--- src/rtl/tdm_pkg.sv ---
// Shared types and helpers for the 4-slot TDM receive path.
// Slot indices, the receiver state encoding and the slot-to-one-hot map live here.
package tdm_pkg;

  localparam int NUM_CH = 4;
  localparam int SEL_W  = 2;

  typedef enum logic {
    HUNT,
    RECV
  } state_t;

  function automatic logic [NUM_CH-1:0] onehot4(input logic [SEL_W-1:0] sel);
    logic [NUM_CH-1:0] one;
    one = NUM_CH'(1);
    return one << sel;
  endfunction

endpackage

--- src/rtl/tdm_demux4_demux1_4.sv ---
// Combinational 1:4 decoder: turns a slot index plus enable into a one-hot write enable.
module demux1_4
  import tdm_pkg::*;
(
  input  logic [SEL_W-1:0]  select,
  input  logic              en,
  output logic [NUM_CH-1:0] onehot
);

  always_comb begin
    onehot = en ? onehot4(select) : '0;
  end

endmodule

--- src/rtl/tdm_demux4.sv ---
// Receive side of a 4-slot TDM link: locks onto the slot-0 marker, collects four slot words
// in a shadow buffer and publishes them together as one parallel word per completed frame.
module tdm_demux4
  import tdm_pkg::*;
#(
  parameter int DATA_W = 1
) (
  input  logic                     clk,
  input  logic                     reset,
  input  logic [DATA_W-1:0]        din,
  input  logic                     valid,
  input  logic                     frame_start,
  output logic [NUM_CH*DATA_W-1:0] dout,
  output logic                     frame_valid,
  output logic [NUM_CH-1:0]        ch_strobe,
  output logic [SEL_W-1:0]         select,
  output logic                     sync_err
);

  state_t            state, state_next;
  logic [SEL_W-1:0]  sel_next, wr_sel;
  logic              wr_en, err_next, commit, clear_shadow;
  logic [NUM_CH-1:0] wr_onehot;
  logic [DATA_W-1:0] shadow [NUM_CH];

  logic resync, missing;
  assign resync  = (state == RECV) && valid && frame_start && (select != '0);
  assign missing = (state == RECV) && valid && !frame_start && (select == '0);

  always_ff @(posedge clk) begin
    if (reset) state <= HUNT;
    else       state <= state_next;
  end

  always_comb begin
    state_next = state;
    case (state)
      HUNT: if (valid && frame_start) state_next = RECV;
      RECV: if (missing) state_next = HUNT;
      default: state_next = HUNT;
    endcase
  end

  // A marker beat (fresh lock or resync) always lands in slot 0 and restarts the count.
  always_comb begin
    wr_en        = 1'b0;
    wr_sel       = select;
    sel_next     = select;
    err_next     = 1'b0;
    commit       = 1'b0;
    clear_shadow = 1'b0;
    if (valid) begin
      if ((state == HUNT && frame_start) || resync) begin
        wr_en        = 1'b1;
        wr_sel       = '0;
        sel_next     = SEL_W'(1);
        err_next     = resync;
        clear_shadow = resync;
      end else if (missing) begin
        err_next = 1'b1;
      end else if (state == RECV) begin
        wr_en    = 1'b1;
        sel_next = select + SEL_W'(1);
        commit   = (select == SEL_W'(NUM_CH-1));
      end
    end
  end

  demux1_4 u_demux (
    .select (wr_sel),
    .en     (wr_en),
    .onehot (wr_onehot)
  );

  // The last slot goes straight from din into dout so all channels change on one edge.
  always_ff @(posedge clk) begin
    if (reset) begin
      dout        <= '0;
      frame_valid <= 1'b0;
      ch_strobe   <= '0;
      select      <= '0;
      sync_err    <= 1'b0;
      for (int i = 0; i < NUM_CH; i++) shadow[i] <= '0;
    end else begin
      ch_strobe   <= wr_onehot;
      sync_err    <= err_next;
      frame_valid <= commit;
      select      <= sel_next;
      if (clear_shadow)
        for (int i = 0; i < NUM_CH; i++) shadow[i] <= '0;
      for (int i = 0; i < NUM_CH; i++)
        if (wr_onehot[i]) shadow[i] <= din;
      if (commit) begin
        for (int i = 0; i < NUM_CH-1; i++) dout[i*DATA_W +: DATA_W] <= shadow[i];
        dout[(NUM_CH-1)*DATA_W +: DATA_W] <= din;
      end
    end
  end

endmodule

--- config.mk ---
export PLATFORM = ihp-sg13g2
export DESIGN_NAME = tdm_demux4
export DESIGN_NICKNAME = d
export VERILOG_FILES = /design/src/rtl/tdm_pkg.sv /design/src/rtl/tdm_demux4_demux1_4.sv /design/src/rtl/tdm_demux4.sv
export SDC_FILE = /design/constraint.sdc
export NUM_CORES = 1
export LEC_CHECK = 0
export BUFFER_PORTS_ARGS = -buffer_cell sg13g2_buf_2
export CAP_MARGIN = 0
export CELL_PAD_IN_SITES_DETAIL_PLACEMENT = 0
export CELL_PAD_IN_SITES_GLOBAL_PLACEMENT = 1
export CORE_AREA = 20 20 83 86
export DETAILED_ROUTE_END_ITERATION = 12
export DIE_AREA = 0 0 103 106
export GPL_ROUTABILITY_DRIVEN = 0
export HOLD_SLACK_MARGIN = 0.15
export PLACE_DENSITY_LB_ADDON = 0.25
export SLEW_MARGIN = 20
export SYNTH_ARGS = -nofsm -noshare
export SYNTH_HDL_FRONTEND = slang
export SYNTH_HIERARCHICAL = 1
export SYNTH_SLANG_ARGS = --single-unit
--- constraint.sdc ---
create_clock -name clk -period 2.7 [get_ports clk]
set_input_delay 0.54 -clock clk [delete_from_list [all_inputs] [get_ports clk]]
set_output_delay 0.54 -clock clk [all_outputs]
set_load 0.02 [all_outputs]
== Word-level counts from Yosys, hierarchy flattened ==
Memories as Yosys holds them, arrays and structs flattened. A register that Yosys moved wholly into a read port is not among the register bits.
Index checks and enable logic that the tools add are counted.

* Bits of input ports: 5
* Logic and storage cells: 81
* Latch bits: 0
* Bits in read-only memories: 0
* Memories kept: 1
* Flip-flop bits (word level): 13
* RAM bits: 4

{| class="wikitable"
|+ Memory list
! memory !! words !! width !! read ports !! clocked after Yosys merged registers in !! write ports !! line !! RTL
|-
| shadow || 4 || 1 || 3 || 3 || 4 || tdm_demux4.sv:24 || <nowiki>logic [DATA_W-1:0] shadow [NUM_CH];</nowiki>
|}

* $mul: 0
* Reductions and logical operators: 14
* Muxes and demuxes: 46
* Eq/ne operators: 2
* Magnitude comparators: 0
* Div/mod/pow operators: 0
* Bitwise logic cells: 10
* Shift-type cells: 1
* Add/subtract/negate cells: 1

{| class="wikitable"
|+ Operators with widths
! kind !! number
|-
| $mux 1 || 39
|-
| $mux 2 || 5
|-
| $or 1x1->1 || 8
|-
| $logic_and 1x1->1 || 7
|-
| $mux 4 || 1
|-
| $reduce_bool 2->1 || 2
|-
| $shl 1x2->4 const A || 1
|-
| $reduce_and 3->1 || 1
|-
| $add 2x1->2 const B || 1
|-
| $eq 2x2->1 const B || 1
|-
| $logic_not 2->1 || 1
|-
| $ne 2x1->1 const B || 1
|-
| $not 1->1 || 2
|-
| $pmux 1 s2 || 1
|-
| $reduce_or 2->1 || 1
|-
| $logic_not 1->1 || 1
|-
| $logic_or 1x1->1 || 1
|}

== Depth between registers and ports, before layout ==
Gate-level depths: netlist (run 1).

* Word-level depth: 12
* Gate-level depth with buffers: 8

== By module ==
The synthesis (run 1) kept the hierarchy.

{| class="wikitable"
|+ By module, submodules not included
! module !! area an instance (um2) !! cells each !! times used !! seq. area each (um2)
|-
| tdm_demux4 || 1349.9 || 75 || 1 || 783.8
|-
| demux1_4 || 61.7 || 6 || 1 || 0.0
|}

== Least setup slack after synthesis (run 1) ==
No wires, ideal clock.

* Kind: input-to-reg
* From: input valid
* To: memory shadow[0]
* Data arrival time: 1.047 ns
* Setup time: 0.126 ns
* Cell stages on the path: 7
* Slack: 1.527 ns
* Cell sequence: inv_1 nor2_1 nor2b_2 nor2b_2 nor2b_1 o21ai_1 a21oi_1

{| class="wikitable"
|+ RTL lines
! what !! line !! RTL
|-
| start: declaration || tdm_demux4.sv:11 || <nowiki>input logic valid,</nowiki>
|-
| end: declaration || tdm_demux4.sv:24 ||
|}

== Worst setup path in the final report (run 1) ==
* From: input frame_start
* To: register dout[0] (read register of shadow)

* Longest elaborated chain between the ends: 6
* Elaborated cells between the ends (all ways): 10
* Those cells by class: mux (3); reduce/logical (7)

{| class="wikitable"
|+ RTL lines
! what !! line !! RTL
|-
| start: declaration || tdm_demux4.sv:12 || <nowiki>input logic frame_start,</nowiki>
|-
| $logic_not 1->1 || tdm_demux4.sv:28 || <nowiki>assign missing = (state == RECV) && valid && !frame_start && (select == '0);</nowiki>
|-
| $logic_and 1x1->1 (2 in a row) || tdm_demux4.sv:28 ||
|-
| $mux 1 || tdm_demux4.sv:59 || <nowiki>end else if (missing) begin</nowiki>
|-
| $mux 1 * || tdm_demux4.sv:53 || <nowiki>if ((state == HUNT && frame_start) || resync) begin</nowiki>
|-
| $mux 1 * || tdm_demux4.sv:52 || <nowiki>if (valid) begin</nowiki>
|-
| end: declaration || tdm_demux4.sv:13 || <nowiki>output logic [NUM_CH*DATA_W-1:0] dout,</nowiki>
|}

Every way passes the cells marked *; elsewhere a longest branch is shown, timed or not.
A chain may end at the register's enable or synchronous reset.

==> results.md, run 1 <==
- Outcome: completed
- Final worst setup slack: 1.50 ns
- Seq pwr share: 74.4%
- Worst Skew: 0.00585 ns
- Hold slack: 0.377 ns
- CTS sink cnt: 16
- CTS Buffer Depth: 2
- CTS Buf Count: 5
- Syn. warnings: 10
- Total setup buffers inserted after CTS: 0
- Final cell count without fillers: approximately 120
- Cells after Synth: 81
- DR iter-0 viols: 33
- Core area: 3770 sq um
- Dpl ws: 1.29 ns
- Crit path to: dout[0]
- Crit Path Max Fanout: 7
- CTS tree: built
- Pwr dens: 259 nW/um^2
- Worst skew pair latency: roughly 0.18 ns
- WP data required: 2.77 ns
- Crit Reg-Reg Endpoint: shadow[1]
- Final setup vio count: 0
- Clk pwr share: 19.9%
- Post-CTS sizing: 0
- Antenna violations before repair: 0
- Worst-Margin Slew: 0.382 ns
- Mapped cell area: 1410 sq um
- Final Cycle Share: between 40 and 50%
- Routed Antenna Nets: 0
- Total track usage: around 3.4%
- Hold Crit Class: flop to flop
- Die area: 10900 sq um
- R2r startpoint: select[0]
- I/O pins: 17
- HPWL Detailed: roughly 1.8 mm
- Psw: 0.0681 mW
- Critical Path AT: approximately 1.3 ns
- Delay-heaviest family, CP: simple AND/OR/NAND/NOR gates
- Setup slack, reg-to-reg: 1.60 ns
- Layout area overhead: 20.2%
- Initial Util: 37.4%
- Combinational share of power: 5.7%
- Max transition margin: a little over four fifths
- Drc violations: 0
- DRT Pass-1 Iters: 4
- Vias in the first global route: 629
- Synth Register Bits: 16
- Final hold violations: 0
- CP endpoint kind: flop
- Most instantiated cells after synthesis: dfrbpq_1 (16), nor2b_1 (15), a21oi_1 (8)
- Die Y: 106 um
- Syn avg cell area: roughly 17 sq um
- Most used DFF post-synth: dfrbpq_1
- Total gr overflow: 0
- Slowest cell on crit path: nand4_1
- Worst-path cell chain: buf_2, nor2b_2, nand4_1, mux2_1
- Hold buffers post-CTS: 0
- Layout cell share with drive strength beyond 1: a little over a fifth
- Htree depth: 2
- Post-synthesis sequential area ratio: between 50 and 60%
- Top cell type by total area after synthesis: dfrbpq_1
- Die W: 103 um
- Synth cell types: 21
- Top cell type's share of synthesized area: 55.5%
- R2R cell count: 8
- Synth area leaders: dfrbpq_1 (56%), nor2b_1 (9.6%), a21oi_1 (5.1%), mux2_1 (5.1%), nand2_1 (3.6%)
- Root Driver: buf_2
- Highest clock rate: 837 MHz
- DR WL/cell: 19.7 um
- Ant. Diodes: 0
- Setup TNS: 0 ns
- Startpoint types: input port
- Net Sw Frac: 15.5%
- Crit path largest cell delay: 0.35 ns
- WP buf/inv: 1
- Nets: 123
- Largest net degree at the start of global routing: 9
- First-pass GRT wire length: roughly 3.8 mm
- Via density per instance: 5.22
- Port bufs: 16
- Row Count: 16
- CP startpoint: frame_start
- # Taps: 0
- Max-Cap Viols: 0
- Final wirelength: 2.29 mm
- RSZ-0062 raised after global routing: no
- Top-count cell post-synth: dfrbpq_1
- Final Critical Period: 1.20 ns
- Internal power: 0.370 mW
- DR vias: between 600 and 700
- Worst-path clk slew: around 0.05 ns
- HP Start: shadow[0]
- Placed cell count: 111
- WS Path Type: input port to flop
- Peak supply drop: 0.00114 V
- Leakage: between 100 and 150 nW
- Pins over their fanout limit: 0
- Max Slew Vio Count: 0
- Crit path depth: 4
==> worst min path at each step <==
| stage | endpoint | slack [ns] | depth (start not counted) |
|---|---|---|---|
| global placement | shadow[0] | 0.36 | 3 |
| floorplan | sync_err | 0.33 | 2 |
| global route | dout[1] | 0.41 | 2 |
| CTS | shadow[0] | 0.38 | 3 |
| detailed placement | shadow[0] | 0.37 | 3 |
| finish | shadow[0] | 0.38 | 3 |
==> kinds of logic after synthesis <==
group / Yosys count / synth area share, %
and+or+nand+nor: 39 / 25.3
buffers and inverters: 6 / 3.21
AOI/OAI and AO/OA: 14 / 9.25
xor gates and xnor gates: 1 / 1.03
DFF: 16 / 55.5
muxes: 4 / 5.14
other: 1 / 0.514
==> final cells by class <==
cell class                      instances  area, sq um
Sequential cell                        16          784
Clock buffer                            5         45.4
Multi-Input combinational cell         58          575
Tie cell                               16          116
Timing Repair Buffer                   18          160
Fill cell                             251         2080
Inverter                                3         16.3
==> per-stage QoR <==
stage               util [%]  area, sq um  total power [mW]
floorplan                  -         1520             0.347
global placement        43.8         1650             0.356
detailed placement      43.8         1650             0.356
CTS                     45.0         1700             0.443
global route            45.0         1700             0.457
finish                  45.0         1700             0.439
==> power groups by stage <==
stage	combinational (mW)	sequential, mW	clock, mW
floorplan	0.0156	0.332	0
global placement	0.0246	0.331	0
detailed placement	0.0247	0.331	0
CTS	0.0247	0.326	0.0924
global route	0.0283	0.326	0.102
finish	0.0248	0.326	0.0875
==> per-layer routing <==
metal	global-route usage (%)	vias up	wire length, um
Metal5	0	-	6
Metal4	0	2	49
Metal3	4.90	21	931
Metal2	9.24	250	1300
Metal1	-	333	-
==> state kept, by name (all words and copies together) (netlist names) <==
| register | flops |
|---|---|
| ch_strobe | 4 |
| sync_err | 1 |
| state | 1 |
| shadow | 3 |
| frame_valid | 1 |
| select | 2 |
| dout | 4 |
==> cells in the final DEF (no fill, tap or decap) <==
| master | count |
|---|---|
| nand3b_1 | 1 |
| and3_1 | 1 |
| nor2b_2 | 3 |
| tiehi | 16 |
| or2_2 | 1 |
| buf_2 | 21 |
| xnor2_1 | 1 |
| and2_1 | 3 |
| dfrbpq_1 | 16 |
| buf_1 | 2 |
| a21o_1 | 1 |
| nor2_1 | 4 |
| a21oi_1 | 8 |
| nor3_1 | 1 |
| mux2_1 | 4 |
| nand3_1 | 1 |
| nor2b_1 | 15 |
| inv_1 | 3 |
| o21ai_1 | 5 |
| nand2_1 | 7 |
| nand4_1 | 2 |
==> worst min-delay path, delay by kind of cell, from the launching register on <==
kind            cells  cell delay [ns]
simple gates        1             0.07
flops               1             0.18
compound gates      2             0.09
Note: power is estimated with default switching activity, not from simulation.
==> run 2, diff against run 1 <==
--- a/config.mk
+++ b/config.mk
@@ -5,6 +5,7 @@
 export SDC_FILE = /design/constraint.sdc
 export NUM_CORES = 1
 export LEC_CHECK = 0
+export ABC_AREA = 1
 export BUFFER_PORTS_ARGS = -buffer_cell sg13g2_buf_2
 export CAP_MARGIN = 0
 export CELL_PAD_IN_SITES_DETAIL_PLACEMENT = 0
==> constraint.sdc (replaced) <==
create_clock -name clk -period 1.14 [get_ports clk]
set_input_delay 0.228 -clock clk [delete_from_list [all_inputs] [get_ports clk]]
set_output_delay 0.228 -clock clk [all_outputs]
set_load 0.02 [all_outputs]
==> results.md, run 2 <==
- Slowest cell on crit path: dfrbpq_1 (was nand4_1)
- Syn. warnings: 10 (unchanged)
- Worst-path cell chain: nor2_2, nor2_2, nand2_2, nand2_2, a21oi_1, nor2b_2, inv_1, nor2_1, nand2_1, nand2_1 (was buf_2, nor2b_2, nand4_1, mux2_1)
- Placed cell count: 132 (was 111)
- Antenna violations before repair: 0 (unchanged)
- Vias in the first global route: 686 (was 629)
- Worst skew pair latency: 0.19 ns (was 0.18 ns)
- Critical Path AT: 1.11 ns (was 1.26 ns)
- Drc violations: 0 (unchanged)
- # Taps: 0 (unchanged)
- Die area: 10900 sq um (unchanged)
- Total gr overflow: 0 (unchanged)
- CTS Buf Count: 5 (unchanged)
- Final setup vio count: 0 (unchanged)
- HPWL Detailed: 1.85 mm (was 1.76 mm)
- Commonest non-fill, non-tap cell in the layout: buf_2 (unchanged)
- Pwr dens: 596 nW/um^2 (was 259 nW/um^2)
- Final cell count without fillers: 137 (was 116)
- Outcome: completed (unchanged)
- Post-CTS sizing: 0 (unchanged)
- Routed Antenna Nets: 0 (unchanged)
- Highest clock rate: ~970 MHz
- Initial Util: 36.5% (was 37.4%)
- Post-placement cell area: 1760 sq um (was 1650 sq um)
- Worst-Margin Slew: 0.170 ns (was 0.382 ns)
- Max transition margin: 93.2% (was 84.8%)
- Setup TNS: 0 ns (unchanged)
- Fin area: 1820 sq um (was 1700 sq um)
- Layout area overhead: 31.9% (was 20.2%)
- Final Cycle Share: about nine tenths
- WP data required: 1.22 ns (was 2.77 ns)
- Synth cell types: 18 (was 21)
- Mapped cell area: 1380 sq um (was 1410 sq um)
- Port bufs: 16 (unchanged)
- CTS Buffer Depth: 2 (unchanged)
- Top cell type by total area after synthesis: dfrbpq_1 (unchanged)
- WP buf/inv: 1 (unchanged)
- Total setup buffers inserted after CTS: 0 (unchanged)
- Leakage: 128 nW (was 131 nW)
- Top cell type's share of synthesized area: 56.9% (was 55.5%)
- Top flop regs: ch_strobe: 4 flops, dout: 4 flops, shadow: 3 flops (unchanged)
- Post-synthesis sequential area ratio: 56.9% (was 55.5%)
- Most used DFF post-synth: dfrbpq_1 (unchanged)
- Layout cell share with drive strength beyond 1: 28.5% (was 21.6%)
- Nets: 144 (was 123)
- Cells after Synth: 86 (was 81)
- WS Path Type: flop to flop (was input port to flop)
- Total track usage: 3.38% (was 3.37%)
- Synth area leaders: dfrbpq_1 (57%), nand2_1 (8.4%), nor2_1 (6.3%), nand2_2 (4.0%), nor2b_1 (4.0%) (was dfrbpq_1 (56%), nor2b_1 (9.6%), a21oi_1 (5.1%), mux2_1 (5.1%), nand2_1 (3.6%))
- Via density per instance: 4.52 (was 5.22)
- DR iter-0 viols: 19 (was 33)
- Worst Skew: 0.0128 ns (was 0.00585 ns)
- Startpoint types: flop (was input port)
- I/O pins: 17 (unchanged)
- DR WL/cell: 16.9 um (was 19.7 um)
- CP endpoint kind: flop (unchanged)
- Hold Crit Class: input port to flop (was flop to flop)
- Syn avg cell area: 16.0 sq um (was 17.4 sq um)
- CTS tree: built (unchanged)
- Hold buffers post-CTS: 0 (unchanged)
- First-pass GRT wire length: 3.84 mm (was 3.81 mm)
- Die Y: 106 um (unchanged)
- DRT Pass-1 Iters: 2 (was 4)
- Most instantiated cells after synthesis: dfrbpq_1 (16), nand2_1 (16), nor2_1 (12) (was dfrbpq_1 (16), nor2b_1 (15), a21oi_1 (8))
- Synth Register Bits: 16 (unchanged)
- Htree depth: 2 (unchanged)
- Crit Path Max Fanout: 3 (was 7)
- Max Slew Vio Count: 0 (unchanged)
- Final Critical Period: 1.04 ns
- Core area: 3770 sq um (unchanged)
- Final wirelength: 2.31 mm (was 2.29 mm)
- Final hold violations: 0 (unchanged)
- Delay-heaviest family, CP: simple AND/OR/NAND/NOR gates (unchanged)
- Root Driver: buf_2 (unchanged)
- CTS sink cnt: 16 (unchanged)
- Worst-path clk slew: 0.06 ns (was 0.05 ns)
- Commonest cells after routing, fill and taps aside: buf_2 (21), tiehi (16), nand2_1 (15), dfrbpq_1 (15), buf_1 (14) (was buf_2 (21), dfrbpq_1 (16), tiehi (16))
- Peak supply drop: 0.00428 V (was 0.00114 V)
- DR vias: 619 (was 606)
- Ant. Diodes: 0 (unchanged)
- Max-Cap Viols: 0 (unchanged)
- Row Count: 16 (unchanged)
- Die W: 103 um (unchanged)
- Crit path largest cell delay: 0.19 ns (was 0.35 ns)
- Pins over their fanout limit: 0 (unchanged)
- Largest net degree at the start of global routing: 9 (unchanged)
-- run 2: worst register-to-register path, stage by stage (launching register included) --
cell	delay [ns]
dfrbpq_1	0.19
nor2_2	0.08
nor2_2	0.05
nand2_2	0.04
nand2_2	0.07
a21oi_1	0.15
nor2b_2	0.14
inv_1	0.04
nor2_1	0.07
nand2_1	0.06
nand2_1	0.04
-- run 2: logic make-up after synthesis --
kind of cell / after synthesis / share of synthesized area [%]
DFF: 16 / 56.9
and+or+nand+nor: 51 / 32.5
AOI/OAI and AO/OA: 9 / 5.93
buffers and inverters: 9 / 4.08
other: 1 / 0.527
-- run 2: power by group --
part           switching (mW)  internal [mW]
sequential            0.00455          0.775
combinational          0.0573         0.0357
clock                   0.123         0.0867
-- run 2: through the flow --
stage / total power [mW] / hold WS, ns / utilization (%) / setup slack (ns)
after floorplan: 0.845 / 0.272 / - / 0.00743
after global placement: 0.881 / 0.290 / 46.5 / -0.0346
after CTS: 1.09 / 0.210 / 47.7 / 0.0289
after global routing: 1.13 / 0.198 / 48.1 / -0.0208
final: 1.08 / 0.217 / 48.1 / 0.104
after detailed placement: 0.881 / 0.291 / 46.5 / -0.0312
-- run 2: layout make-up --
type | count | area (sq um)
fillers | 239 | 1960
flip-flops and latches | 16 | 786
multi-input cells | 60 | 543
repair buffers | 31 | 270
tie cells | 16 | 116
inverters | 9 | 56.2
clock buffers | 5 | 45.4
-- run 2: metal layers --
layer | vias up | wire [um] | GRT usage (%)
Metal1 | 370 | - | -
Metal2 | 247 | 1260 | 8.46
Metal3 | 2 | 1020 | 5.50
Metal4 | 0 | 23 | 0
Metal5 | - | 0 | 0
-- run 2: final timing paths --
| path | endpoint | cells past startpoint | startpoint | slack (ns) |
|---|---|---|---|---|
| min | ch_strobe[3] | 2 | reset | 0.22 |
| max | shadow[1] | 10 | select[0] | 0.10 |
| max reg2reg | shadow[1] | 10 | select[0] | 0.10 |
| min reg2reg | shadow[0] | 2 | shadow[0] | 0.30 |
==> run 3, diff against run 2 <==
--- a/config.mk
+++ b/config.mk
@@ -6,7 +6,7 @@
 export NUM_CORES = 1
 export LEC_CHECK = 0
 export ABC_AREA = 1
-export BUFFER_PORTS_ARGS = -buffer_cell sg13g2_buf_2
+export BUFFER_PORTS_ARGS = -buffer_cell sg13g2_buf_1
 export CAP_MARGIN = 0
 export CELL_PAD_IN_SITES_DETAIL_PLACEMENT = 0
 export CELL_PAD_IN_SITES_GLOBAL_PLACEMENT = 1
==> results.md, run 3 (synthesized netlist as in run 2, its figures left out) <==
- CP endpoint kind: flop (unchanged)
- Psw: 0.177 mW (was 0.185 mW)
- Max Slew Vio Count: 0 (unchanged)
- Crit Path Max Fanout: 3 (unchanged)
- Vias in the first global route: 692 (was 686)
- CTS tree: built (unchanged)
- CTS Buf Count: 5 (unchanged)
- Top flop regs: ch_strobe: 4 flops, dout: 4 flops, shadow: 3 flops (unchanged)
- Combinational share of power: 8.9% (was 8.6%)
- RSZ-0062 raised after global routing: yes
- First-pass GRT wire length: 3.84 mm (unchanged)
- WP buf/inv: 3 (was 1)
- Root Driver: buf_2 (unchanged)
- Worst-path clk slew: 0.04 ns (was 0.06 ns)
- Slowest cell on crit path: dfrbpq_2 (was dfrbpq_1)
- Metal2 Usage GRT: 8.92% (was 8.46%)
- CP startpoint: state (was select[0])
- Initial Util: 36.5% (unchanged)
- Total power: 1.08 mW (about the same)
- Worst Skew: 0.00548 ns (was 0.0128 ns)
- Internal power: 0.900 mW (was 0.898 mW)
- Metal3 Usage GRT: 5.13% (was 5.50%)
- DRT Pass-1 Iters: 4 (was 2)
- Die Y: 106 um (unchanged)
- Outcome: completed (unchanged)
- Port bufs: 16 (unchanged)
- CTS sink cnt: 16 (unchanged)
- Htree depth: 2 (unchanged)
- Worst-path cell chain: nand2_2, nor2_2, nand2_2, nand2_2, a21oi_2, buf_4, inv_4, nand2_2, nor2b_2, inv_1, nor2_1, nand2_1, nand2_1 (was nor2_2, nor2_2, nand2_2, nand2_2, a21oi_1, nor2b_2, inv_1, nor2_1, nand2_1, nand2_1)
- Setup TNS: 0 ns (unchanged)
- Drc violations: 0 (unchanged)
- Core area: 3770 sq um (unchanged)
- Pins over their fanout limit: 0 (unchanged)
- Pwr dens: 591 nW/um^2 (was 596 nW/um^2)
- CTS Buffer Depth: 2 (unchanged)
- Total gr overflow: 0 (unchanged)
- Total track usage: 3.37% (was 3.38%)
- Crit path largest cell delay: 0.20 ns (was 0.19 ns)
- Critical Path AT: 1.11 ns (about the same)
- Gr busiest metal: Metal2 (unchanged)
- Seq pwr share: 72.5% (was 72.0%)
- DR WL/cell: 16.0 um (was 16.9 um)
- Leakage: 123 nW (was 128 nW)
- Highest clock rate: 951 MHz (was 966 MHz)
- Layout cell share with drive strength beyond 1: 18.3% (was 28.5%)
- Clk pwr share: 18.6% (was 19.4%)
- Commonest non-fill, non-tap cell in the layout: buf_1 (was buf_2)
- Final setup vio count: 0 (unchanged)
- R2r startpoint: state (was select[0])
- Worst-Margin Slew: 0.147 ns (was 0.170 ns)
- I/O pins: 17 (unchanged)
- HPWL Detailed: 1.81 mm (was 1.85 mm)
- Routed Antenna Nets: 0 (unchanged)
- # Taps: 0 (unchanged)
- Die W: 103 um (unchanged)
- Fill cells: 252 (was 239)
- Row Count: 16 (unchanged)
- Final cell count without fillers: 142 (was 137)
- Hold slack: 0.261 ns (was 0.217 ns)
- Net Sw Frac: 16.5% (was 17.1%)
- Max-Cap Viols: 0 (unchanged)
- Hold Crit Class: input port to flop (unchanged)
- DR iter-0 viols: 58 (was 19)
- Worst skew pair latency: 0.18 ns (was 0.19 ns)
- Placed cell count: 136 (was 132)
- WP data required: 1.20 ns (was 1.22 ns)
- Via density per instance: 4.45 (was 4.52)
- Largest net degree at the start of global routing: 9 (unchanged)
- Ant. Diodes: 0 (unchanged)
- WS Path Type: flop to flop (unchanged)
- CP most frequent cell: nand2_2
- Layout area overhead: 32.4% (was 31.9%)
- Final Cycle Share: 92.3% (was 90.8%)
- Max transition margin: 94.1% (was 93.2%)
- Peak supply drop: 0.00590 V (was 0.00428 V)
- Die area: 10900 sq um (unchanged)
- Commonest cells after routing, fill and taps aside: buf_1 (34), tiehi (16), nand2_1 (15) (was buf_2 (21), tiehi (16), nand2_1 (15), dfrbpq_1 (15), buf_1 (14))
- Delay-heaviest family, CP: simple AND/OR/NAND/NOR gates (unchanged)
- Final wirelength: 2.27 mm (was 2.31 mm)
- Final hold violations: 0 (unchanged)
- Antenna violations before repair: 0 (unchanged)
- HP Start: din (was reset)
- Startpoint types: flop (unchanged)
- Nets: 149 (was 144)
- DR vias: 632 (was 619)
- Final Critical Period: 1.05 ns (was 1.04 ns)
- Metal4 GRT Util: 0% (unchanged)
[run 3: cell count changes in the layout (fill, tap and decap cells not counted)]
cell	previous run	this run
a21oi_1	4	3
a21oi_2	1	2
buf_1	14	34
buf_2	21	6
buf_4	0	1
buf_8	1	0
dfrbpq_1	15	14
dfrbpq_2	1	2
[run 3: path summary, 6_finish.rpt]
path / endpoint / slack (ns) / depth (start not counted)
max reg2reg: shadow[0] / 0.09 / 13
max: shadow[0] / 0.09 / 13
min: shadow[0] / 0.26 / 3
min reg2reg: shadow[0] / 0.30 / 2
[run 3: per-stage QoR]
stage,worst slack (ns),area (sq um),util [%]
after floorplan,0.00743,1490,-
after global placement,-0.00296,1740,46.2
after detailed placement,-0.0303,1740,46.2
after CTS,0.0254,1790,47.4
after global routing,-0.00723,1820,48.3
final,0.0880,1820,48.3
[run 3: worst min-delay path, cell delays in order]
cell     delay (ns)
buf_1          0.09
nand2_1        0.05
nand2_1        0.04
[run 3: per-layer routing]
metal / routed length (um) / vias up / share of wire [%]
Metal5: 0 / - / 0
Metal4: 38 / 0 / 1.7
Metal3: 948 / 4 / 42
Metal2: 1280 / 250 / 56
Metal1: - / 378 / -
[run 3: final cells by class]
type / count / area, sq um / area share [%]
Sequential cell: 16 / 787 / 43.2
Clock buffer: 5 / 45.4 / 2.49
Multi-Input combinational cell: 60 / 548 / 30.0
Tie cell: 16 / 116 / 6.37
Inverter: 9 / 56.2 / 3.08
Timing Repair Buffer: 36 / 270 / 14.8
[run 3: power by group through the flow]
stage / combinational [mW] / sequential [mW] / clock (mW)
2_1_floorplan: 0.0473 / 0.797 / 0
6_report: 0.0964 / 0.781 / 0.200
4_1_cts: 0.0916 / 0.779 / 0.211
5_1_grt: 0.111 / 0.781 / 0.233
3_3_place_gp: 0.0903 / 0.790 / 0
3_5_place_dp: 0.0909 / 0.791 / 0
[run 3: repair_timing]
item,CTS,global route
setup buffers,0,1
endpoints found under the setup margin,0,6
hold buffers,0,0
resized for setup,0,6
